Note: the PDK is modified. The flow below ran on IHP SG13G2 with a modified .lib file, in which the cells' delays, pin capacitances and power were randomly rescaled. The results are therefore not those of the original IHP SG13G2. The other PDK files (.lef, .gds, wire RC) are unchanged.

<file path="src/rtl/data_mem_arb_pkg.sv">
// -----------------------------------------------------------------------------
// data_mem_arb_pkg
// Shared definitions for the two-port data-memory arbiter.
//   arb_state_e         : arbiter ownership state (IDLE / OWN0 / OWN1).
//   WORD_LSB            : number of byte-offset bits in a word address.
//   DEFAULT_DEPTH_WORDS : default memory depth in 32-bit words.
//   DEFAULT_MAX_BURST   : default consecutive-grant limit under contention.
//   BURST_W             : width of the burst counter (holds up to 15).
// -----------------------------------------------------------------------------
package data_mem_arb_pkg;

  // The 2-bit encoding leaves 2'b11 unused; the arbiter treats it as illegal
  // and returns to IDLE.
  typedef enum logic [1:0] {
    IDLE = 2'd0,
    OWN0 = 2'd1,
    OWN1 = 2'd2
  } arb_state_e;

  localparam int WORD_LSB            = 2;
  localparam int DEFAULT_DEPTH_WORDS = 256;
  localparam int DEFAULT_MAX_BURST   = 4;
  localparam int BURST_W             = 4;

endpackage

</file>
<file path="src/rtl/data_mem_arbiter_if.sv">
// -----------------------------------------------------------------------------
// data_mem_arbiter_if
// Request/response bundle for one port of the data-memory arbiter.
//   req, we, addr, wdata : request side.
//                          The requester holds them stable until gnt.
//   gnt                  : combinational grant; the access happens this cycle.
//   rvalid, rdata, err   : registered one-cycle response.
// Modports:
//   master : the requester (CPU load/store path or DMA loader).
//   slave  : the arbiter.
// -----------------------------------------------------------------------------
interface data_mem_arbiter_if;

  logic        req;
  logic        we;
  logic [31:0] addr;
  logic [31:0] wdata;
  logic        gnt;
  logic        rvalid;
  logic [31:0] rdata;
  logic        err;

  modport master (
    output req, we, addr, wdata,
    input  gnt, rvalid, rdata, err
  );

  modport slave (
    input  req, we, addr, wdata,
    output gnt, rvalid, rdata, err
  );

endinterface

</file>
<file path="src/rtl/dmem_addr_check.sv">
// -----------------------------------------------------------------------------
// dmem_addr_check
// Combinational legality check for a byte address into the data memory.
//   addr    : byte address from a requesting port.
//   illegal : 1 when the address is not word aligned or lies past the last
//             word (word index >= DEPTH_WORDS).
// -----------------------------------------------------------------------------
module dmem_addr_check
  import data_mem_arb_pkg::*;
#(
  parameter int DEPTH_WORDS = DEFAULT_DEPTH_WORDS
) (
  input  logic [31:0] addr,
  output logic        illegal
);

  logic misaligned;
  logic out_of_range;

  assign misaligned   = (addr[WORD_LSB-1:0] != '0);
  assign out_of_range = (32'(addr[31:WORD_LSB]) >= 32'(DEPTH_WORDS));
  assign illegal      = misaligned | out_of_range;

endmodule

</file>
<file path="src/rtl/data_mem_arbiter.sv">
// -----------------------------------------------------------------------------
// data_mem_arbiter
// Shares one single-port data memory between port 0 (CPU load/store) and
// port 1 (test/DMA loader). Arbitration is round-robin, and an owner may keep
// at most MAX_BURST consecutive grants while the other port waits.
// Misaligned and out-of-range accesses are still granted, but they never
// touch memory and respond with err=1. Every grant produces a registered
// response pulse one cycle later.
//   clk, rst_n      : clock and asynchronous active-low reset.
//   p0, p1          : port bundles (slave side).
//   mem_write       : write enable to memory; gated by reset and legality.
//   mem_address     : byte address of the granted port, 0 when idle.
//   mem_write_data  : write data of the granted port, 0 when idle.
//   mem_read_data   : combinational read data from memory.
// -----------------------------------------------------------------------------
module data_mem_arbiter
  import data_mem_arb_pkg::*;
#(
  parameter int DEPTH_WORDS = DEFAULT_DEPTH_WORDS,
  parameter int MAX_BURST   = DEFAULT_MAX_BURST
) (
  input  logic                clk,
  input  logic                rst_n,
  data_mem_arbiter_if.slave   p0,
  data_mem_arbiter_if.slave   p1,
  output logic                mem_write,
  output logic [31:0]         mem_address,
  output logic [31:0]         mem_write_data,
  input  logic [31:0]         mem_read_data
);

  localparam logic [BURST_W-1:0] BURST_MAX = BURST_W'(MAX_BURST);
  localparam logic [BURST_W-1:0] BURST_ONE = BURST_W'(1);

  arb_state_e         state_q, state_d;
  logic [BURST_W-1:0] burst_cnt_q, burst_cnt_d;
  logic               last_port_q, last_port_d;

  logic               rvalid0_q, rvalid0_d, rvalid1_q, rvalid1_d;
  logic [31:0]        rdata0_q, rdata0_d, rdata1_q, rdata1_d;
  logic               err0_q, err0_d, err1_q, err1_d;

  logic               illegal0, illegal1;
  logic               grant0, grant1;   // arbitration result before reset gating
  logic               gnt0, gnt1;

  dmem_addr_check #(.DEPTH_WORDS(DEPTH_WORDS)) u_chk0 (
    .addr    (p0.addr),
    .illegal (illegal0)
  );

  dmem_addr_check #(.DEPTH_WORDS(DEPTH_WORDS)) u_chk1 (
    .addr    (p1.addr),
    .illegal (illegal1)
  );

  // Arbitration and next-state logic.
  // NOTE: every variable gets a default at the top of the always_comb, so no
  // path leaves one unassigned and no latch is inferred.
  always_comb begin
    state_d     = state_q;
    burst_cnt_d = burst_cnt_q;
    last_port_d = last_port_q;
    grant0      = 1'b0;
    grant1      = 1'b0;

    case (state_q)
      IDLE: begin
        // Under contention, the port that was not served last wins.
        if (p0.req && (!p1.req || last_port_q)) grant0 = 1'b1;
        else if (p1.req)                        grant1 = 1'b1;
      end
      OWN0: begin
        if (p0.req && (burst_cnt_q < BURST_MAX || !p1.req)) grant0 = 1'b1;
        else if (p1.req)                                    grant1 = 1'b1;
      end
      OWN1: begin
        if (p1.req && (burst_cnt_q < BURST_MAX || !p0.req)) grant1 = 1'b1;
        else if (p0.req)                                    grant0 = 1'b1;
      end
      default: ;  // illegal encoding: no grant; falls through to IDLE below
    endcase

    // A re-grant to the current owner extends its burst; a grant to a new
    // owner starts a fresh burst of one.
    if (grant0) begin
      state_d     = OWN0;
      last_port_d = 1'b0;
      if (state_q != OWN0)              burst_cnt_d = BURST_ONE;
      else if (burst_cnt_q < BURST_MAX) burst_cnt_d = burst_cnt_q + BURST_ONE;
    end else if (grant1) begin
      state_d     = OWN1;
      last_port_d = 1'b1;
      if (state_q != OWN1)              burst_cnt_d = BURST_ONE;
      else if (burst_cnt_q < BURST_MAX) burst_cnt_d = burst_cnt_q + BURST_ONE;
    end else begin
      state_d     = IDLE;
      burst_cnt_d = '0;
    end
  end

  // While reset is held, requests must not produce grants or memory writes.
  assign gnt0   = grant0 & rst_n;
  assign gnt1   = grant1 & rst_n;
  assign p0.gnt = gnt0;
  assign p1.gnt = gnt1;

  always_comb begin
    mem_write      = 1'b0;
    mem_address    = '0;
    mem_write_data = '0;
    if (gnt0) begin
      mem_address    = p0.addr;
      mem_write_data = p0.wdata;
      mem_write      = p0.we & ~illegal0;
    end else if (gnt1) begin
      mem_address    = p1.addr;
      mem_write_data = p1.wdata;
      mem_write      = p1.we & ~illegal1;
    end
  end

  // Response capture: rdata/err hold until that port is granted again.
  // Writes and illegal accesses return zero data.
  always_comb begin
    rvalid0_d = gnt0;
    rvalid1_d = gnt1;
    rdata0_d  = rdata0_q;
    rdata1_d  = rdata1_q;
    err0_d    = err0_q;
    err1_d    = err1_q;
    if (gnt0) begin
      err0_d   = illegal0;
      rdata0_d = (!illegal0 && !p0.we) ? mem_read_data : '0;
    end
    if (gnt1) begin
      err1_d   = illegal1;
      rdata1_d = (!illegal1 && !p1.we) ? mem_read_data : '0;
    end
  end

  // NOTE: non-blocking assignments make every flop sample its _d value from
  // before the edge, regardless of statement order.
  always_ff @(posedge clk or negedge rst_n) begin
    if (!rst_n) begin
      state_q     <= IDLE;
      burst_cnt_q <= '0;
      last_port_q <= 1'b1;
      rvalid0_q   <= 1'b0;
      rvalid1_q   <= 1'b0;
      rdata0_q    <= '0;
      rdata1_q    <= '0;
      err0_q      <= 1'b0;
      err1_q      <= 1'b0;
    end else begin
      state_q     <= state_d;
      burst_cnt_q <= burst_cnt_d;
      last_port_q <= last_port_d;
      rvalid0_q   <= rvalid0_d;
      rvalid1_q   <= rvalid1_d;
      rdata0_q    <= rdata0_d;
      rdata1_q    <= rdata1_d;
      err0_q      <= err0_d;
      err1_q      <= err1_d;
    end
  end

  assign p0.rvalid = rvalid0_q;
  assign p1.rvalid = rvalid1_q;
  assign p0.rdata  = rdata0_q;
  assign p1.rdata  = rdata1_q;
  assign p0.err    = err0_q;
  assign p1.err    = err1_q;

endmodule

</file>
<file path="src/flat_wrapper.sv">
// flat-port wrapper written by rule: the top's interface ports become plain ports
module data_mem_arbiter_flat import data_mem_arb_pkg::*;
#(
  parameter int DEPTH_WORDS = DEFAULT_DEPTH_WORDS,
  parameter int MAX_BURST   = DEFAULT_MAX_BURST
)
  (clk, rst_n, mem_write, mem_address, mem_write_data, mem_read_data, p0_req, p0_we, p0_addr, p0_wdata, p0_gnt, p0_rvalid, p0_rdata, p0_err, p1_req, p1_we, p1_addr, p1_wdata, p1_gnt, p1_rvalid, p1_rdata, p1_err);
  data_mem_arbiter_if p0_i ();
  data_mem_arbiter_if p1_i ();
  input  logic clk;
  input  logic rst_n;
  output logic mem_write;
  output logic [31:0] mem_address;
  output logic [31:0] mem_write_data;
  input  logic [31:0] mem_read_data;
  input wire logic [$bits(p0_i.req)-1:0] p0_req;
  input wire logic [$bits(p0_i.we)-1:0] p0_we;
  input wire logic [$bits(p0_i.addr)-1:0] p0_addr;
  input wire logic [$bits(p0_i.wdata)-1:0] p0_wdata;
  output wire logic [$bits(p0_i.gnt)-1:0] p0_gnt;
  output wire logic [$bits(p0_i.rvalid)-1:0] p0_rvalid;
  output wire logic [$bits(p0_i.rdata)-1:0] p0_rdata;
  output wire logic [$bits(p0_i.err)-1:0] p0_err;
  input wire logic [$bits(p1_i.req)-1:0] p1_req;
  input wire logic [$bits(p1_i.we)-1:0] p1_we;
  input wire logic [$bits(p1_i.addr)-1:0] p1_addr;
  input wire logic [$bits(p1_i.wdata)-1:0] p1_wdata;
  output wire logic [$bits(p1_i.gnt)-1:0] p1_gnt;
  output wire logic [$bits(p1_i.rvalid)-1:0] p1_rvalid;
  output wire logic [$bits(p1_i.rdata)-1:0] p1_rdata;
  output wire logic [$bits(p1_i.err)-1:0] p1_err;
  assign p0_i.req = p0_req;
  assign p0_i.we = p0_we;
  assign p0_i.addr = p0_addr;
  assign p0_i.wdata = p0_wdata;
  assign p0_gnt = p0_i.gnt;
  assign p0_rvalid = p0_i.rvalid;
  assign p0_rdata = p0_i.rdata;
  assign p0_err = p0_i.err;
  assign p1_i.req = p1_req;
  assign p1_i.we = p1_we;
  assign p1_i.addr = p1_addr;
  assign p1_i.wdata = p1_wdata;
  assign p1_gnt = p1_i.gnt;
  assign p1_rvalid = p1_i.rvalid;
  assign p1_rdata = p1_i.rdata;
  assign p1_err = p1_i.err;
  data_mem_arbiter #(.DEPTH_WORDS(DEPTH_WORDS), .MAX_BURST(MAX_BURST)) u_core (.clk(clk), .rst_n(rst_n), .p0(p0_i), .p1(p1_i), .mem_write(mem_write), .mem_address(mem_address), .mem_write_data(mem_write_data), .mem_read_data(mem_read_data));
endmodule
</file>
<file path="config.mk">
export PLATFORM = ihp-sg13g2
export DESIGN_NAME = data_mem_arbiter_flat
export DESIGN_NICKNAME = d
export VERILOG_FILES = /design/src/rtl/data_mem_arb_pkg.sv /design/src/rtl/data_mem_arbiter_if.sv /design/src/rtl/dmem_addr_check.sv /design/src/rtl/data_mem_arbiter.sv /design/src/flat_wrapper.sv
export SDC_FILE = /design/constraint.sdc
export NUM_CORES = 1
export LEC_CHECK = 0
export ABC_CLOCK_PERIOD_IN_PS = 1610
export BUFFER_PORTS_ARGS = -buffer_cell sg13g2_buf_2
export CAP_MARGIN = 20
export CORE_MARGIN = 20
export CORE_UTILIZATION = 40
export CTS_CLUSTER_DIAMETER = 120
export CTS_CLUSTER_SIZE = 7
export DETAILED_ROUTE_END_ITERATION = 6
export HOLD_SLACK_MARGIN = 0.02
export LIB_FILES = /design/modified/sg13g2_stdcell_typ_1p20V_25C.lib
export PLACE_DENSITY = 0.75
export SETUP_SLACK_MARGIN = 0.1
export SYNTH_ARGS = -nofsm -noshare
export SYNTH_HDL_FRONTEND = slang
export SYNTH_HIERARCHICAL = 1
export SYNTH_SLANG_ARGS = --single-unit
</file>
<file path="constraint.sdc">
create_clock -name clk -period 1.61 [get_ports clk]
set_input_delay 0 -clock clk [delete_from_list [all_inputs] [get_ports clk]]
set_output_delay 0 -clock clk [all_outputs]
set_load 0.005 [all_outputs]
</file>
<file path="ihp-sg13g2_excerpts/config.mk">
# From ihp-sg13g2/config.mk (excerpt)
# A value set with ?= is a default, which the design's own settings replace.
export DONT_USE_CELLS += \
sg13g2_lgcp_1 \
sg13g2_sighold \
sg13g2_slgcp_1 \
sg13g2_dfrbp_2
export IO_PLACER_V ?= Metal2
export IO_PLACER_H ?= Metal3
export CORE_MARGIN ?= 17.5
export PLACE_DENSITY ?= 0.65
export MIN_ROUTING_LAYER    ?= Metal2
export MAX_ROUTING_LAYER    ?= Metal5
</file>
<file path="ihp-sg13g2_excerpts/tech.lef">
# From ihp-sg13g2/lef/sg13g2_tech.lef (excerpt)
LAYER Metal1
  TYPE ROUTING ;
  DIRECTION HORIZONTAL ;
  PITCH 0.42 ;
  WIDTH 0.16 ;
END Metal1
LAYER Metal2
  TYPE ROUTING ;
  DIRECTION VERTICAL ;
  PITCH 0.48 ;
  WIDTH 0.20 ;
END Metal2
LAYER Metal3
  TYPE ROUTING ;
  DIRECTION HORIZONTAL ;
  PITCH 0.42 ;
  WIDTH 0.20 ;
END Metal3
LAYER Metal4
  TYPE ROUTING ;
  DIRECTION VERTICAL ;
  PITCH 0.48 ;
  WIDTH 0.20 ;
END Metal4
LAYER Metal5
  TYPE ROUTING ;
  DIRECTION HORIZONTAL ;
  PITCH 0.42 ;
  WIDTH 0.20 ;
END Metal5
# From ihp-sg13g2/lef/sg13g2_stdcell.lef (excerpt)
SITE CoreSite
  CLASS CORE ;
  SIZE 0.48 BY 3.78 ;
END CoreSite
</file>
<file path="ihp-sg13g2_excerpts/setRC.tcl">
# From ihp-sg13g2/setRC.tcl (excerpt)
# kohm/um and pF/um, for estimates until the routed wires are extracted.
set_layer_rc -layer Metal2 -resistance 2.53519E-03 -capacitance 1.69121E-04
set_layer_rc -layer Metal3 -resistance 1.54329E-03 -capacitance 1.82832E-04
set_layer_rc -layer Metal4 -resistance 6.31424E-04 -capacitance 1.66454E-04
set_layer_rc -layer Metal5 -resistance 6.84051E-04 -capacitance 8.57431E-05
set_wire_rc -signal -resistance 2.07259E-03 -capacitance 1.73072E-04
set_wire_rc -clock -resistance 2.48603E-03 -capacitance 1.44812E-04
</file>
<file path="ihp-sg13g2_excerpts/modified/cells.lib">
/* modified .lib: these are not the original PDK's values */
/* An excerpt, not the whole library; the values are the modified ones that the flow read. Cells:
   for some kinds of gate, the type with the most instances after synthesis (run 1). It also covers
   part of the worst setup path after synthesis (run 1). Some of that path's arcs have their delay
   table, with only the index points near the path's slews and loads. Where several tables fit an
   arc's edges, the slowest sets its delay; tables that set no delay on this path are left out.
   Further tables are examples, with their first few index points only. Everything else is left out.
   */
/* /design/modified/sg13g2_stdcell_typ_1p20V_25C.lib (modified) */
library (sg13g2_stdcell_typ_1p20V_25C) {
  delay_model : table_lookup;
  capacitive_load_unit (1,pf);
  leakage_power_unit : "1pW";
  time_unit : "1ns";
  voltage_unit : "1V";
  nom_voltage : 1.2;
  power_lut_template (POWER_7x7ds1) {
    variable_1 : input_transition_time;
    variable_2 : total_output_net_capacitance;
  }
  lu_table_template (TIMING_DELAY_7x7ds1) {
    variable_1 : input_net_transition;
    variable_2 : total_output_net_capacitance;
  }
  power_lut_template (passive_POWER_7x1ds1) {
    variable_1 : input_transition_time;
  }
  cell (sg13g2_a21o_1) {
    area : 12.7008;
    cell_leakage_power : 294.431;
    pin (X) {
      direction : "output";
      function : "((A1*A2)+B1)";
      max_capacitance : 0.3;
      internal_power () {
        related_pin : "B1";
        rise_power (POWER_7x7ds1) {
          index_1 ("0.0186, 0.0966, 0.174");
          index_2 ("0.001, 0.0234");
          values ( \
            "0.011177, 0.0119212", \
            "0.0105403, 0.0111719", \
            "0.0105529, 0.0109736" \
          );
        }
      }
    }
    pin (A1) {
      direction : "input";
      capacitance : 0.00244582;
    }
    pin (A2) {
      direction : "input";
      capacitance : 0.00252661;
    }
    pin (B1) {
      direction : "input";
      capacitance : 0.00236847;
    }
  }
  cell (sg13g2_a221oi_1) {
    area : 14.5152;
    pin (Y) {
      direction : "output";
      function : "!((A1*A2)+(B1*B2)+C1)";
      max_capacitance : 0.3;
      timing () {
        related_pin : "A2";
        timing_sense : negative_unate;
        timing_type : combinational;
        when : "(A1 * B1 * !B2 * !C1)";
        cell_rise (TIMING_DELAY_7x7ds1) {
          index_1 ("0.0186, 0.0966");
          index_2 ("0.001, 0.0234");
          values ( \
            "0.170814, 0.458322", \
            "0.214399, 0.503716" \
          );
        }
      }
    }
    pin (A1) {
      direction : "input";
      capacitance : 0.0026699;
    }
    pin (A2) {
      direction : "input";
      capacitance : 0.00270222;
    }
    pin (B1) {
      direction : "input";
      capacitance : 0.00263208;
    }
    pin (B2) {
      direction : "input";
      capacitance : 0.00271853;
    }
    pin (C1) {
      direction : "input";
      capacitance : 0.00257031;
    }
  }
  cell (sg13g2_and2_1) {
    area : 9.072;
    cell_leakage_power : 155.499;
    pin (X) {
      direction : "output";
      function : "(A*B)";
      max_capacitance : 0.3;
      timing () {
        related_pin : "B";
        timing_sense : positive_unate;
        timing_type : combinational;
        cell_rise (TIMING_DELAY_7x7ds1) {
          index_1 ("0.0186, 0.0966");
          index_2 ("0.001, 0.0234");
          values ( \
            "0.0956669, 0.188604", \
            "0.137406, 0.231409" \
          );
        }
      }
    }
    pin (A) {
      direction : "input";
      capacitance : 0.00200862;
    }
    pin (B) {
      direction : "input";
      capacitance : 0.00200353;
    }
  }
  cell (sg13g2_buf_4) {
    area : 14.5152;
    cell_leakage_power : 742.179;
    pin (X) {
      direction : "output";
      function : "A";
      max_capacitance : 1.2;
      timing () {
        related_pin : "A";
        timing_sense : positive_unate;
        timing_type : combinational;
        cell_rise (TIMING_DELAY_7x7ds1) {
          index_1 ("0.0186, 0.0966");
          index_2 ("0.001, 0.0936");
          values ( \
            "0.111963, 0.231426", \
            "0.177848, 0.299179" \
          );
        }
      }
    }
    pin (A) {
      direction : "input";
      capacitance : 0.00307278;
    }
  }
  cell (sg13g2_dfrbpq_1) {
    area : 48.9888;
    cell_leakage_power : 908.718;
    pin (Q) {
      direction : "output";
      function : "IQ";
      max_capacitance : 0.3;
      timing () {
        related_pin : "CLK";
        timing_sense : non_unate;
        timing_type : rising_edge;
        cell_fall (TIMING_DELAY_7x7ds1) {
          index_1 ("0.0186, 0.0966");
          index_2 ("0.001, 0.0234");
          values ( \
            "0.200571, 0.271853", \
            "0.249462, 0.320909" \
          );
        }
      }
    }
    pin (CLK) {
      direction : "input";
      capacitance : 0.00326822;
      internal_power () {
        rise_power (passive_POWER_7x1ds1) {
          index_1 ("0.0186, 0.0966, 0.174");
          values ( \
            "0.0148027, 0.0142851, 0.0143204" \
          );
        }
      }
    }
    pin (D) {
      direction : "input";
      capacitance : 0.00167515;
    }
    pin (RESET_B) {
      direction : "input";
      capacitance : 0.00600226;
    }
    ff (IQ,IQN) {
      clear : "RESET_B'";
      clocked_on : "CLK";
      next_state : "D";
    }
  }
  cell (sg13g2_inv_1) {
    area : 5.4432;
    cell_leakage_power : 88.8345;
    pin (Y) {
      direction : "output";
      function : "!(A)";
      max_capacitance : 0.3;
      timing () {
        related_pin : "A";
        timing_sense : negative_unate;
        timing_type : combinational;
        cell_rise (TIMING_DELAY_7x7ds1) {
          index_1 ("0.0186, 0.0966");
          index_2 ("0.001, 0.0234, 0.039");
          values ( \
            "0.0224155, 0.0925376, 0.139669", \
            "0.0434184, 0.138843, 0.187853" \
          );
        }
      }
      internal_power () {
        related_pin : "A";
        rise_power (POWER_7x7ds1) {
          index_1 ("0.0186, 0.0966, 0.174");
          index_2 ("0.001, 0.0234, 0.039");
          values ( \
            "0.00192833, 0.00247971, 0.00247213", \
            "0.00192776, 0.00217278, 0.00227014", \
            "0.00216078, 0.00210204, 0.00216085" \
          );
        }
      }
    }
    pin (A) {
      direction : "input";
      capacitance : 0.00283878;
    }
  }
  cell (sg13g2_mux2_1) {
    area : 18.144;
    cell_leakage_power : 305.46;
    pin (X) {
      direction : "output";
      function : "(!S*A0)+(S*A1)";
      max_capacitance : 0.3;
      timing () {
        related_pin : "A0";
        timing_sense : positive_unate;
        timing_type : combinational;
        cell_rise (TIMING_DELAY_7x7ds1) {
          index_1 ("0.0186, 0.0966");
          index_2 ("0.001, 0.0234, 0.039");
          values ( \
            "0.0847611, 0.160528, 0.208152", \
            "0.122863, 0.198986, 0.246714" \
          );
        }
      }
    }
    pin (A0) {
      direction : "input";
      capacitance : 0.00264152;
    }
    pin (A1) {
      direction : "input";
      capacitance : 0.00274038;
    }
    pin (S) {
      direction : "input";
      capacitance : 0.00479779;
    }
  }
  cell (sg13g2_nand2_1) {
    area : 7.2576;
    cell_leakage_power : 116.181;
    pin (Y) {
      direction : "output";
      function : "!(A*B)";
      max_capacitance : 0.3;
      timing () {
        related_pin : "A";
        timing_sense : negative_unate;
        timing_type : combinational;
        cell_rise (TIMING_DELAY_7x7ds1) {
          index_1 ("0.0186, 0.0966");
          index_2 ("0.001, 0.0234, 0.039");
          values ( \
            "0.0211277, 0.0807801, 0.120989", \
            "0.0406462, 0.120447, 0.162091" \
          );
        }
      }
    }
    pin (A) {
      direction : "input";
      capacitance : 0.00291479;
    }
    pin (B) {
      direction : "input";
      capacitance : 0.0030079;
    }
  }
  cell (sg13g2_nor2_1) {
    area : 7.2576;
    cell_leakage_power : 154.238;
    pin (Y) {
      direction : "output";
      function : "!(A+B)";
      max_capacitance : 0.3;
    }
    pin (A) {
      direction : "input";
      capacitance : 0.00276702;
    }
    pin (B) {
      direction : "input";
      capacitance : 0.00265634;
    }
  }
  cell (sg13g2_nor2_2) {
    area : 10.8864;
    pin (Y) {
      direction : "output";
      function : "!(A+B)";
      max_capacitance : 0.3;
      timing () {
        related_pin : "A";
        timing_sense : negative_unate;
        timing_type : combinational;
        cell_rise (TIMING_DELAY_7x7ds1) {
          index_1 ("0.0186, 0.0966, 0.174");
          index_2 ("0.001, 0.0234");
          values ( \
            "0.0492433, 0.132754", \
            "0.0784101, 0.171122", \
            "0.093238, 0.200913" \
          );
        }
      }
    }
    pin (A) {
      direction : "input";
      capacitance : 0.00528102;
    }
    pin (B) {
      direction : "input";
      capacitance : 0.00509993;
    }
  }
  cell (sg13g2_o21ai_1) {
    area : 9.072;
    cell_leakage_power : 245.682;
    pin (Y) {
      direction : "output";
      function : "!((A1+A2)*B1)";
      max_capacitance : 0.3;
      timing () {
        related_pin : "A1";
        timing_sense : negative_unate;
        timing_type : combinational;
        cell_rise (TIMING_DELAY_7x7ds1) {
          index_1 ("0.0186, 0.0966, 0.174");
          index_2 ("0.001, 0.0234, 0.039");
          values ( \
            "0.0909044, 0.304133, 0.450138", \
            "0.129674, 0.348204, 0.494594", \
            "0.154882, 0.38592, 0.532847" \
          );
        }
      }
    }
    pin (A1) {
      direction : "input";
      capacitance : 0.00387728;
    }
    pin (A2) {
      direction : "input";
      capacitance : 0.00384169;
    }
    pin (B1) {
      direction : "input";
      capacitance : 0.00369107;
    }
  }
  cell (sg13g2_or2_1) {
    area : 9.072;
    cell_leakage_power : 118.342;
    pin (X) {
      direction : "output";
      function : "(A+B)";
      max_capacitance : 0.3;
      timing () {
        related_pin : "A";
        timing_sense : positive_unate;
        timing_type : combinational;
        cell_rise (TIMING_DELAY_7x7ds1) {
          index_1 ("0.0186, 0.0966, 0.174");
          index_2 ("0.001, 0.0234");
          values ( \
            "0.0603124, 0.130905", \
            "0.100078, 0.17123", \
            "0.125722, 0.197804" \
          );
        }
      }
    }
    pin (A) {
      direction : "input";
      capacitance : 0.00207375;
    }
    pin (B) {
      direction : "input";
      capacitance : 0.00192958;
    }
  }
  cell (sg13g2_xor2_1) {
    area : 14.5152;
    cell_leakage_power : 206.995;
    pin (X) {
      direction : "output";
      function : "(A^B)";
      max_capacitance : 0.3;
      timing () {
        related_pin : "A";
        timing_sense : non_unate;
        timing_type : combinational;
        cell_rise (TIMING_DELAY_7x7ds1) {
          index_1 ("0.0186, 0.0966");
          index_2 ("0.001, 0.0234");
          values ( \
            "0.0745823, 0.242147", \
            "0.110921, 0.284184" \
          );
        }
      }
    }
    pin (A) {
      direction : "input";
      capacitance : 0.00603253;
    }
    pin (B) {
      direction : "input";
      capacitance : 0.00539239;
    }
  }
}
</file>
(results with the modified .lib)
# Cells and area after synthesis (run 1), for the excerpt's cell types
[synth_cells_by_type] cell="inv_1" count=103 area_um2=560.6
[synth_cells_by_type] cell="a21o_1" count=95 area_um2=1206.6
[synth_cells_by_type] cell="dfrbpq_1" count=75 area_um2=3674.2
[synth_cells_by_type] cell="nor2_1" count=70 area_um2=508.0
[synth_cells_by_type] cell="o21ai_1" count=40 area_um2=362.9
[synth_cells_by_type] cell="nand2_1" count=39 area_um2=283.0
[synth_cells_by_type] cell="and2_1" count=35 area_um2=317.5
[synth_cells_by_type] cell="buf_4" count=13 area_um2=188.7
[synth_cells_by_type] cell="a221oi_1" count=3 area_um2=43.5
[synth_cells_by_type] cell="mux2_1" count=2 area_um2=36.3
[synth_cells_by_type] cell="or2_1" count=2 area_um2=18.1
[synth_cells_by_type] cell="xor2_1" count=1 area_um2=14.5
[synth_cells_by_type] cell="nor2_2" count=1 area_um2=10.9
[synth_cells_by_type] cell="other types (18)" count=66 area_um2=1211.9
[synth_cells_by_type] cell="all cells" count=545 area_um2=8436.9

# Cell delays on the worst setup path before layout (run 1)
# No wires, ideal clock.
[synth_path_start] path_kind="register to register" launch_clk_at_ns=0.0000
[synth_arcs] cell="dfrbpq_1" pins="CLK->Q" edges="rise->fall" in_slew_ns=0.0000 fanout=1 output_load_pF=0.0070 arc_delay_ns=0.2080
[synth_arcs] cell="buf_8" pins="A->X" edges="fall->fall" in_slew_ns=0.0412 fanout=5 output_load_pF=0.0158 arc_delay_ns=0.1249
[synth_arcs] cell="nor2_2" pins="A->Y" edges="fall->rise" in_slew_ns=0.0353 fanout=6 output_load_pF=0.0217 arc_delay_ns=0.1345
[synth_arcs] cell="a21oi_2" pins="A2->Y" edges="rise->fall" in_slew_ns=0.1383 fanout=2 output_load_pF=0.0054 arc_delay_ns=0.1287
[synth_arcs] cell="a221oi_1" pins="A2->Y" edges="fall->rise" in_slew_ns=0.0707 fanout=1 output_load_pF=0.0072 arc_delay_ns=0.2802
[synth_arcs] cell="buf_8" pins="A->X" edges="rise->rise" in_slew_ns=0.2299 fanout=9 output_load_pF=0.0481 arc_delay_ns=0.2381
[synth_arcs] cell="buf_4" pins="A->X" edges="rise->rise" in_slew_ns=0.0725 fanout=10 output_load_pF=0.0205 arc_delay_ns=0.1828
[synth_arcs] cell="and2_1" pins="B->X" edges="rise->rise" in_slew_ns=0.0626 fanout=1 output_load_pF=0.0024 arc_delay_ns=0.1251
[synth_arcs] cell="a21o_1" pins="B1->X" edges="rise->rise" in_slew_ns=0.0342 fanout=1 output_load_pF=0.0017 arc_delay_ns=0.0888
[synth_path_end] arrival_ns=1.5111 required_time_ns=1.4536 slack_ns=-0.0576

(results with the modified .lib)
==> flow_summary.json, run 1 <==
{
  "outcome": "finished, violations left",
  "violations": "max-fanout violations, negative setup slack",
  "taps": 0,
  "critPathMaxFanout": 8,
  "gr-total-overflow": 0,
  "holdWs_ns": 0.0579,
  "drv_slew": 0,
  "critPathLaunchType": "flop",
  "firstDrtPassIters": 5,
  "layout_setup_ws_ns": -0.610,
  "syn_nets": 711,
  "drt_iter0_markers": 293,
  "leakagePower_nw": 914,
  "syn2layout_area_growth_pct": 77.2,
  "path_clk_slew_ns": 0.05,
  "cp.required_ns": 1.61,
  "slowest_delay_ns": 0.26,
  "vdd_ir_drop_max_mv": 7.64,
  "synth_cell_types": 31,
  "grt_pass1_vias": 5484,
  "numPortBuffers": 300,
  "fmax_mhz": 450,
  "path_cells": "o21ai_1, a21oi_2, o21ai_1, buf_2, inv_8, buf_16, buf_2, a21o_1, buf_2",
  "root_buffer": "buf_8",
  "syn_inst": 545,
  "htree_levels": 4,
  "r2r_slack_ns": -0.43,
  "netlist_area_sq_um": 8440,
  "drive_gt1_share_pct": 48.5,
  "ios": 301,
  "setup_viol": 133,
  "slew_headroom_pct": 83.5,
  "cts_max_path_buffers": 2,
  "hold_path_class": "primary input to flop",
  "wirelength_mm": 30.4,
  "fin_crit_sh_pct": 138,
  "cpMostUsedCell": "buf_2",
  "ant_nets": 0,
  "stdcell_count": 1020,
  "dr_wl_metal3_mm": 14.5,
  "wl_per_cell_um": 29.8,
  "wl_metal4_um": 960,
  "cts_made_buffers": 17,
  "wl_metal2_mm": 14.9,
  "post_synth.cell_area_avg_sq_um": 15.5,
  "endpoint_kind": "output port",
  "antenna_found_initial": 0,
  "tightest_slew_ns": 0.414,
  "cts_tree": "done",
  "skew_ns": 0.00472,
  "rows": 37,
  "die_x_um": 185,
  "ys_seq_elements": 75,
  "rsz0062_at_grt": "true",
  "grt.total_usage_pct": 11.1,
  "drc": 0,
  "core-area_sq_um": 20300,
  "yosys_warnings": 6,
  "vias": 5368,
  "path_class": "flop to output port",
  "arrival_ns": 2.22,
  "post-route-min-period_ns": 2.22,
  "grt_pass1_wl_mm": 41.2,
  "antennaDiodeCount": 0,
  "drv_cap": 0,
  "clk_latency_ns": 0.45,
  "final_net_count": 1183,
  "place_hpwl_mm": 22.6,
  "place.gp.congestion": 0.687,
  "final_common_cell": "buf_2",
  "hold_viol_final": 0,
  "p_per_area_nw_per_um2": 660,
  "critPathSlowestCell": "dfrbpq_2",
  "synth_seq_area_share_pct": 43.5,
  "drv_fanout": 1,
  "cts.sinks": 75,
  "layout_common_cells": "307 x buf_2, 102 x inv_1, 95 x a21o_1, 82 x buf_1, 70 x dfrbpq_1",
  "die_y_um": 185,
  "via_per_inst": 5.26,
  "die_area_sq_um": 34300,
  "initial_core_util_pct": 41.6,
  "grt_max_degree": 17,
  "place_inst": 939
}
repair_timing:
action / 4_1_cts / 5_1_grt
setup buffers: 31 / 12
resized for setup: 135 / 114
pin swaps: 27 / 22
setup endpoints to repair: 135 / 135
endpoints found under the hold margin: 66 / 0
hold buffers: 34 / 0
where the power goes:
group | switching [mW] | internal [mW]
Sequential | 0.0384 | 3.49
Combinational | 0.911 | 2.33
Clock | 0.618 | 2.47
Total | 1.57 | 8.29
logic make-up (layout without fill, tap and decap cells):
family / after synthesis / in the layout / synth area share (%)
compound gates: 145 / 145 / 20.0
simple gates: 183 / 183 / 19.2
mux: 2 / 2 / 0.430
xor+xnor: 1 / 1 / 0.172
flops: 75 / 75 / 43.5
buf+inv: 139 / 614 / 16.6
cell usage after synthesis, drive strengths merged:
cell,instances,area share (%)
nand3,4,0.43
a21oi,5,0.60
o21ai,40,4.3
nor3,3,0.32
mux2,2,0.43
or4,1,0.17
nand4,1,0.13
and4,3,0.52
nor4,13,2.8
and3,1,0.15
nand2,39,3.4
a22oi,2,0.26
a221oi,3,0.52
nand3b,3,0.45
inv,104,6.9
nor2b,3,0.32
buf,35,9.8
nor2,71,6.2
dfrbpq,75,44
and2,35,3.8
or2,2,0.22
xor2,1,0.17
a21o,95,14
nand2b,4,0.43
stage by stage:
stage          setup TNS, ns  power [mW]  worst slack, ns  util (%)  area [sq um]
6_report              -53.48        9.86           -0.610      73.7         15000
5_1_grt               -71.25        10.1           -0.765      73.7         15000
4_1_cts               -50.74        9.28           -0.557      68.7         13900
3_5_place_dp          -16.49        5.29           -0.210      55.9         11300
3_3_place_gp          -11.91        5.27           -0.163      55.9         11300
2_1_floorplan         -0.646        4.73          -0.0213         -          8650
critical path: cells and delay by family (launching register included):
family | cells | cell delay, ns
AOI/OAI and AO/OA | 4 | 0.78
buffers and inverters | 5 | 0.74
DFF | 1 | 0.26
final timing paths:
| check | start | to | depth (start not counted) |
|---|---|---|---|
| worst min register to register | u_core/p1.rdata[21] | u_core/p1.rdata[21] | 2 |
| worst max register to register | u_core/burst_cnt_q[3] | u_core/p0.rdata[12] | 10 |
| worst min-delay path | p1_we | u_core/p1.rdata[28] | 5 |
| min in group asynchronous | rst_n | u_core/last_port_q | 2 |
| worst max-delay path | u_core/burst_cnt_q[3] | mem_write_data[0] | 9 |
| max in group asynchronous | rst_n | u_core/p1.rdata[25] | 4 |
flip-flops by register name (all words and copies together) (netlist names):
signal / count
u_core/p1.rdata: 32
u_core/p0.rvalid: 1
u_core/last_port_q: 1
u_core/p0.rdata: 32
u_core/p1.err: 1
u_core/p0.err: 1
u_core/p1.rvalid: 1
u_core/state_q: 2
u_core/burst_cnt_q: 4
layer usage:
| metal | GRT usage (%) | vias up | share of wire (%) |
|---|---|---|---|
| Metal1 | - | 2746 | - |
| Metal3 | 19.0 | 175 | 48 |
| Metal4 | 0.409 | 0 | 3.2 |
| Metal5 | 0 | - | 0 |
| Metal2 | 25.5 | 2447 | 49 |
final cells by class:
| cell class | count | area (sq um) |
|---|---|---|
| repair buffers | 488 | 6190 |
| fillers | 818 | 5320 |
| flip-flops and latches | 75 | 3680 |
| multi-input cells | 331 | 3670 |
| clock buffers | 22 | 822 |
| inverters | 104 | 591 |
(Power assumes the default switching activity.)
==> inputs of run 2 (changes only) <==
--- a/config.mk
+++ b/config.mk
@@ -8,14 +8,17 @@
 export ABC_CLOCK_PERIOD_IN_PS = 1610
 export BUFFER_PORTS_ARGS = -buffer_cell sg13g2_buf_2
 export CAP_MARGIN = 20
+export CELL_PAD_IN_SITES_DETAIL_PLACEMENT = 0
+export CELL_PAD_IN_SITES_GLOBAL_PLACEMENT = 1
 export CORE_MARGIN = 20
-export CORE_UTILIZATION = 40
+export CORE_UTILIZATION = 31
 export CTS_CLUSTER_DIAMETER = 120
 export CTS_CLUSTER_SIZE = 7
 export DETAILED_ROUTE_END_ITERATION = 6
 export HOLD_SLACK_MARGIN = 0.02
 export LIB_FILES = /design/modified/sg13g2_stdcell_typ_1p20V_25C.lib
-export PLACE_DENSITY = 0.75
+export PLACE_DENSITY_LB_ADDON = 0.1
+export REMOVE_ABC_BUFFERS = 1
 export SETUP_SLACK_MARGIN = 0.1
 export SYNTH_ARGS = -nofsm -noshare
 export SYNTH_HDL_FRONTEND = slang
==> constraint.sdc (replaced) <==
create_clock -name clk -period 1.61 [get_ports clk]
set_input_delay 0 -clock clk [delete_from_list [all_inputs] [get_ports clk]]
set_output_delay 0 -clock clk [all_outputs]
set_load 0.1 [all_outputs]
(results with the modified .lib)
==> run 2 against run 1 <==
Effect of this change:
- the run still ends with max-fanout violations, negative setup slack unresolved
- register-to-register slack got worse by 0.02 ns
- clock skew increased by 0.0014 ns
- critical endpoint is now mem_write_data[16]
- clock power about the same
- combinational power increased by 63%
- hold slack improved by 0.040 ns
- sequential power about the same
- critical path type unchanged
- via count decreased by 3.9%
- design area increased by 4.2%
- utilization decreased by 14 points
==> flow_summary.json, run 2 (synthesis results as in run 1) <==
{
  "clockPowerShare_pct": 26.0,
  "final_common_cell": "buf_2",
  "p_int_mw": 8.97,
  "fin_crit_sh_pct": 142,
  "layout_setup_ws_ns": -0.678,
  "ios": 301,
  "cp.required_ns": 1.61,
  "layout_common_cells": "248 x buf_2, 102 x inv_1, 96 x buf_8, 95 x a21o_1, 85 x buf_1",
  "drt_iter0_markers": 141,
  "die_x_um": 205,
  "pwr-share-comb_pct": 44.4,
  "drc": 0,
  "path_clk_slew_ns": 0.05,
  "arrival_ns": 2.29,
  "hold_viol_final": 0,
  "root_buffer": "buf_8",
  "min_from": "p0_addr[18]",
  "syn2layout_area_growth_pct": 84.6,
  "htree_levels": 4,
  "clk_latency_ns": 0.46,
  "grt.total_usage_pct": 9.31,
  "numPortBuffers": 300,
  "multi_input_area_sq_um": 3520,
  "drv_slew": 0,
  "hold_path_class": "primary input to flop",
  "critPathLaunch": "u_core/burst_cnt_q[3]",
  "vias": 5159,
  "critPathMaxFanout": 8,
  "cts_made_buffers": 17,
  "place_ws_ns": -0.660,
  "endpoint_kind": "output port",
  "stdcell_area_sq_um": 15600,
  "post-route-min-period_ns": 2.29,
  "taps": 0,
  "drv_cap": 0,
  "seq_area_sq_um": 3680,
  "place_inst": 942,
  "skew_ns": 0.00614,
  "final_net_count": 1187,
  "wl_per_cell_um": 29.2,
  "die_y_um": 205,
  "setup_tns_ns": -62.86,
  "ant_nets": 0,
  "rows": 42,
  "r2r-start": "u_core/state_q[0]",
  "grt_max_degree": 17,
  "drive_gt1_share_pct": 44.1,
  "grt_pass1_vias": 5759,
  "die_area_sq_um": 42000,
  "firstDrtPassIters": 4,
  "initial_core_util_pct": 32.3,
  "fillers": 1358,
  "core-area_sq_um": 26100,
  "vdd_ir_drop_max_mv": 14.1,
  "critPathLaunchType": "flop",
  "gr-total-overflow": 0,
  "netSwitchingFraction_pct": 24.7,
  "rsz0062_at_grt": "true",
  "stdcell_count": 1024,
  "cts_max_path_buffers": 2,
  "p_per_area_nw_per_um2": 765,
  "slew_headroom_pct": 85.0,
  "drv_fanout": 1,
  "setup_viol": 134,
  "power.net_switching_mw": 2.94,
  "outcome": "finished, violations left",
  "leakagePower_nw": 1430,
  "antenna_found_initial": 0,
  "via_per_inst": 5.04,
  "holdWs_ns": 0.0983,
  "grt_pass1_wl_mm": 43.2,
  "antennaDiodeCount": 0,
  "cts.sinks": 75,
  "place_hpwl_mm": 24.2,
  "fmax_mhz": 437,
  "dpl-instance-area_sq_um": 11300,
  "violations": "max-fanout violations, negative setup slack",
  "cts_tree": "done",
  "tightest_slew_ns": 0.375,
  "wirelength_mm": 29.9,
  "path_class": "flop to output port",
  "place.gp.congestion": 0.666,
  "pwr-share-seq_pct": 29.7
}
run 2: area by class of cell:
| class | instances | area share [%] |
|---|---|---|
| Timing Repair Buffer | 492 | 44.7 |
| Inverter | 104 | 3.80 |
| Clock buffer | 22 | 5.28 |
| Multi-Input combinational cell | 331 | 22.6 |
| Sequential cell | 75 | 23.6 |
run 2: what timing repair did:
action / in CTS / in global routing
gates resized for setup: 272 / 60
setup buffers: 31 / 14
hold buffers: 35 / 0
gates cloned: 0 / 0
endpoints found under the setup margin: 135 / 141
hold endpoints to repair: 66 / 0
pin swaps: 61 / 22
run 2: worst paths after layout:
check	to	slack, ns	cells past startpoint
min in group asynchronous	u_core/p1.rdata[19]	0.12	2
hold / removal	u_core/p0.err	0.1	5
setup reg to reg	u_core/p0.rdata[12]	-0.45	11
hold reg to reg	u_core/p0.rdata[31]	0.37	2
setup / recovery	mem_write_data[16]	-0.68	9
max in group asynchronous	u_core/p1.rdata[21]	0.29	5
run 2: through the flow:
stage / total power [mW] / util (%)
floorplan: 5.73 / -
global placement: 6.67 / 43.4
detailed placement: 6.68 / 43.4
CTS: 11.6 / 57.3
global route: 12.2 / 59.6
finish: 11.9 / 59.6
run 2: worst max-delay path: stages (launching register included):
cell,delay (ns)
dfrbpq_2,0.28
o21ai_1,0.16
and4_1,0.18
a221oi_1,0.21
buf_8,0.28
buf_16,0.16
buf_16,0.13
nor2_2,0.04
a21o_1,0.19
buf_8,0.21
run 2: per-layer routing:
metal	GRT usage (%)	up-vias	routed length [um]	share of wire, %
Metal1	-	2763	-	-
Metal5	0	-	0	0
Metal2	20.0	2349	13900	46
Metal4	0.411	0	491	1.6
Metal3	17.1	47	15600	52
run 2: power by group through the flow:
| stage | logic [mW] | registers [mW] | clock network, mW |
|---|---|---|---|
| 6_report | 5.29 | 3.53 | 3.09 |
| 4_1_cts | 4.96 | 3.53 | 3.13 |
| 3_3_place_gp | 3.09 | 3.57 | 0 |
| 2_1_floorplan | 2.07 | 3.66 | 0 |
| 3_5_place_dp | 3.10 | 3.57 | 0 |
| 5_1_grt | 5.45 | 3.54 | 3.20 |
==> inputs of run 3 (changes only) <==
--- a/config.mk
+++ b/config.mk
@@ -5,6 +5,7 @@
 export SDC_FILE = /design/constraint.sdc
 export NUM_CORES = 1
 export LEC_CHECK = 0
+export ABC_AREA = 1
 export ABC_CLOCK_PERIOD_IN_PS = 1610
 export BUFFER_PORTS_ARGS = -buffer_cell sg13g2_buf_2
 export CAP_MARGIN = 20
(results with the modified .lib)
==> run 3 against run 2 <==
Effect of this change:
- clock-buffer cell count stayed put
- die area is 8.4% higher
- setup slack better by 0.38 ns
- total power is 24% higher
- clock skew is 0.0012 ns lower
- the run still ends with max-fanout violations, negative setup slack unresolved
- synthesized cell count is 33% higher
- combinational power is 53% higher
- clock power hardly changed
==> flow_summary.json, run 3 <==
{
  "rows": 45,
  "violations": "max-fanout violations, negative setup slack",
  "hold_path_end": "u_core/p1.rdata[3]",
  "place_hpwl_mm": 26.6,
  "gr-total-overflow": 0,
  "dr_wl_metal3_mm": 17.4,
  "synth.area.top_cells": "dfrbpq_1 39%, nand2_1 25%, nand3_1 7.2%",
  "synth.largest_area_cell": "dfrbpq_1",
  "path_class": "flop to output port",
  "seq_area_sq_um": 3680,
  "critPathSlowestCell": "dfrbpq_2",
  "cts_made_buffers": 17,
  "cp.required_ns": 1.61,
  "fmax_mhz": 525,
  "place_ws_ns": -0.157,
  "r2r-end": "u_core/p0.rdata[1]",
  "fillers": 1449,
  "dpl-instance-area_sq_um": 12600,
  "drv_slew": 0,
  "synth.most_common_cell": "nand2_1",
  "grt_pass1_vias": 6650,
  "vias": 6159,
  "path_cells": "nor2_2, nand2_1, nand3_1, nand2_2, inv_2, nand2_2, buf_16, buf_8, nand3_1, nand2_1, buf_8",
  "die_area_sq_um": 45600,
  "layout_setup_ws_ns": -0.296,
  "critPathMaxFanout": 6,
  "synth_ff_type": "dfrbpq_1",
  "wl_metal2_mm": 16.8,
  "antennaDiodeCount": 0,
  "endpoint_kind": "output port",
  "yosys_warnings": 6,
  "cts_max_path_buffers": 2,
  "holdPathStages": 4,
  "p_total_mw": 14.8,
  "drv_cap": 0,
  "root_buffer": "buf_8",
  "setup_viol": 100,
  "place.gp.congestion": 0.663,
  "arrival_ns": 1.91,
  "drc": 0,
  "pwr-share-seq_pct": 24.2,
  "post_synth.cell_area_avg_sq_um": 12.9,
  "rsz0062_at_grt": "true",
  "outcome": "finished, violations left",
  "vdd_ir_drop_max_mv": 34.2,
  "via_per_inst": 5.14,
  "numPortBuffers": 300,
  "wl_metal4_um": 508,
  "core-area_sq_um": 29400,
  "slew_headroom_pct": 84.6,
  "pwr-share-comb_pct": 54.8,
  "post-route-min-period_ns": 1.91,
  "hold_viol_final": 0,
  "htree_levels": 4,
  "grt_pass1_wl_mm": 48.0,
  "drv_fanout": 1,
  "r2r_slack_ns": -0.18,
  "p_int_mw": 11.1,
  "syn2layout_area_growth_pct": 99.3,
  "die_x_um": 213,
  "clk_latency_ns": 0.46,
  "r2r_cells": 14,
  "multi_input_area_sq_um": 5120,
  "netSwitchingFraction_pct": 25.0,
  "die_y_um": 213,
  "ios": 301,
  "drt_iter0_markers": 327,
  "critPathLaunchType": "flop",
  "leakagePower_nw": 1590,
  "antenna_found_initial": 0,
  "layout_common_cells": "254 x buf_2, 198 x nand2_1, 169 x nand2_2, 112 x buf_16, 89 x buf_1",
  "cts.sinks": 75,
  "synthTopCellsByCount": "319 x nand2_1, 75 x dfrbpq_1, 74 x nand3_1",
  "final_net_count": 1362,
  "ant_nets": 0,
  "min_from": "p1_req",
  "netlist_area_sq_um": 9320,
  "tightest_slew_ns": 0.387,
  "grt.total_usage_pct": 9.48,
  "firstDrtPassIters": 4,
  "synth_top_area_share_pct": 39.4,
  "wirelength_mm": 34.7,
  "ys_seq_elements": 75,
  "path_clk_slew_ns": 0.05,
  "final_common_cell": "buf_2",
  "r2r-start": "u_core/burst_cnt_q[2]",
  "clockPowerShare_pct": 21.0,
  "taps": 0,
  "synth_seq_area_share_pct": 39.4,
  "cts_tree": "done",
  "top_layer": "Metal5",
  "stdcell_area_sq_um": 18600,
  "initial_core_util_pct": 31.7,
  "p_per_area_nw_per_um2": 794,
  "power.net_switching_mw": 3.69,
  "skew_ns": 0.00490,
  "drive_gt1_share_pct": 51.0,
  "slowest_delay_ns": 0.26,
  "synth_cell_types": 18,
  "fin_crit_sh_pct": 118,
  "setup_tns_ns": -18.37,
  "hold_path_class": "primary input to flop",
  "grt_max_degree": 17,
  "wl_per_cell_um": 28.9,
  "syn_inst": 724
}
run 3: cell types whose count changed in the layout (fill, tap and decap cells not counted), sizes merged, moves of 4 or more:
cell,change
a21o,-95
a21oi,-5
and2,-35
buf,+18
inv,-57
nand2,+328
nand2b,-4
nand3,+70
nand3b,+29
nand4,+32
nor2,-35
nor4,-13
o21ai,-40
run 3: worst max-delay path, delay by kind of cell, from the launching register on:
kind                   cells  cell delay [ns]
flip-flops                 1             0.26
buffers and inverters      4             0.62
AND/OR/NAND/NOR            7             0.57
run 3: cell type report:
class,instances,share of cell area [%]
clock buffers,22,4.42
repair buffers,508,46.7
inverters,47,1.56
flip-flops and latches,75,19.8
multi-input cells,547,27.5
run 3: worst max-delay path by stage:
stage	cells after the start	slack, ns	from	to
after floorplan	8	-1.50	u_core/burst_cnt_q[3]	u_core/p0.rvalid
after global placement	11	-0.13	u_core/burst_cnt_q[3]	mem_address[11]
after detailed placement	11	-0.16	u_core/burst_cnt_q[3]	mem_address[19]
after CTS	11	-0.29	u_core/burst_cnt_q[2]	mem_address[14]
after global routing	13	-0.43	u_core/state_q[1]	mem_address[8]
final	11	-0.30	u_core/burst_cnt_q[2]	mem_address[8]
run 3: logic make-up after synthesis:
family	count (synthesis)	synth area share, %
xor+xnor	2	0.311
simple gates	545	49.8
buf+inv	102	10.5
flops	75	39.4
run 3: layer usage:
| layer | vias to the layer above | GRT usage, % |
|---|---|---|
| Metal1 | 3292 | - |
| Metal2 | 2762 | 20.1 |
| Metal3 | 103 | 18.0 |
| Metal4 | 2 | 0 |
| Metal5 | - | 0 |
run 3: power by group through the flow:
stage / combinational, mW / sequential [mW] / clock (mW)
after global placement: 3.67 / 3.61 / 0
after global routing: 8.33 / 3.58 / 3.23
after detailed placement: 3.66 / 3.62 / 0
final: 8.09 / 3.57 / 3.11
after floorplan: 2.04 / 3.74 / 0
after CTS: 6.52 / 3.57 / 3.14
run 3: metrics by stage:
step	cells	hold slack (ns)	util, %
final	1199	0.0600	63.2
after global routing	1199	0.0544	63.2
after global placement	1126	0.280	42.7
after detailed placement	1126	0.283	42.7
after CTS	1199	0.0299	56.3
after floorplan	669	0.111	-
run 3: timing repair:
action                     4_1_cts  5_1_grt
resized for setup              304      184
pin swaps                       52       20
hold buffers                    33        0
setup buffers                   20        8
setup endpoints to repair      131      140
hold endpoints to repair        65        0
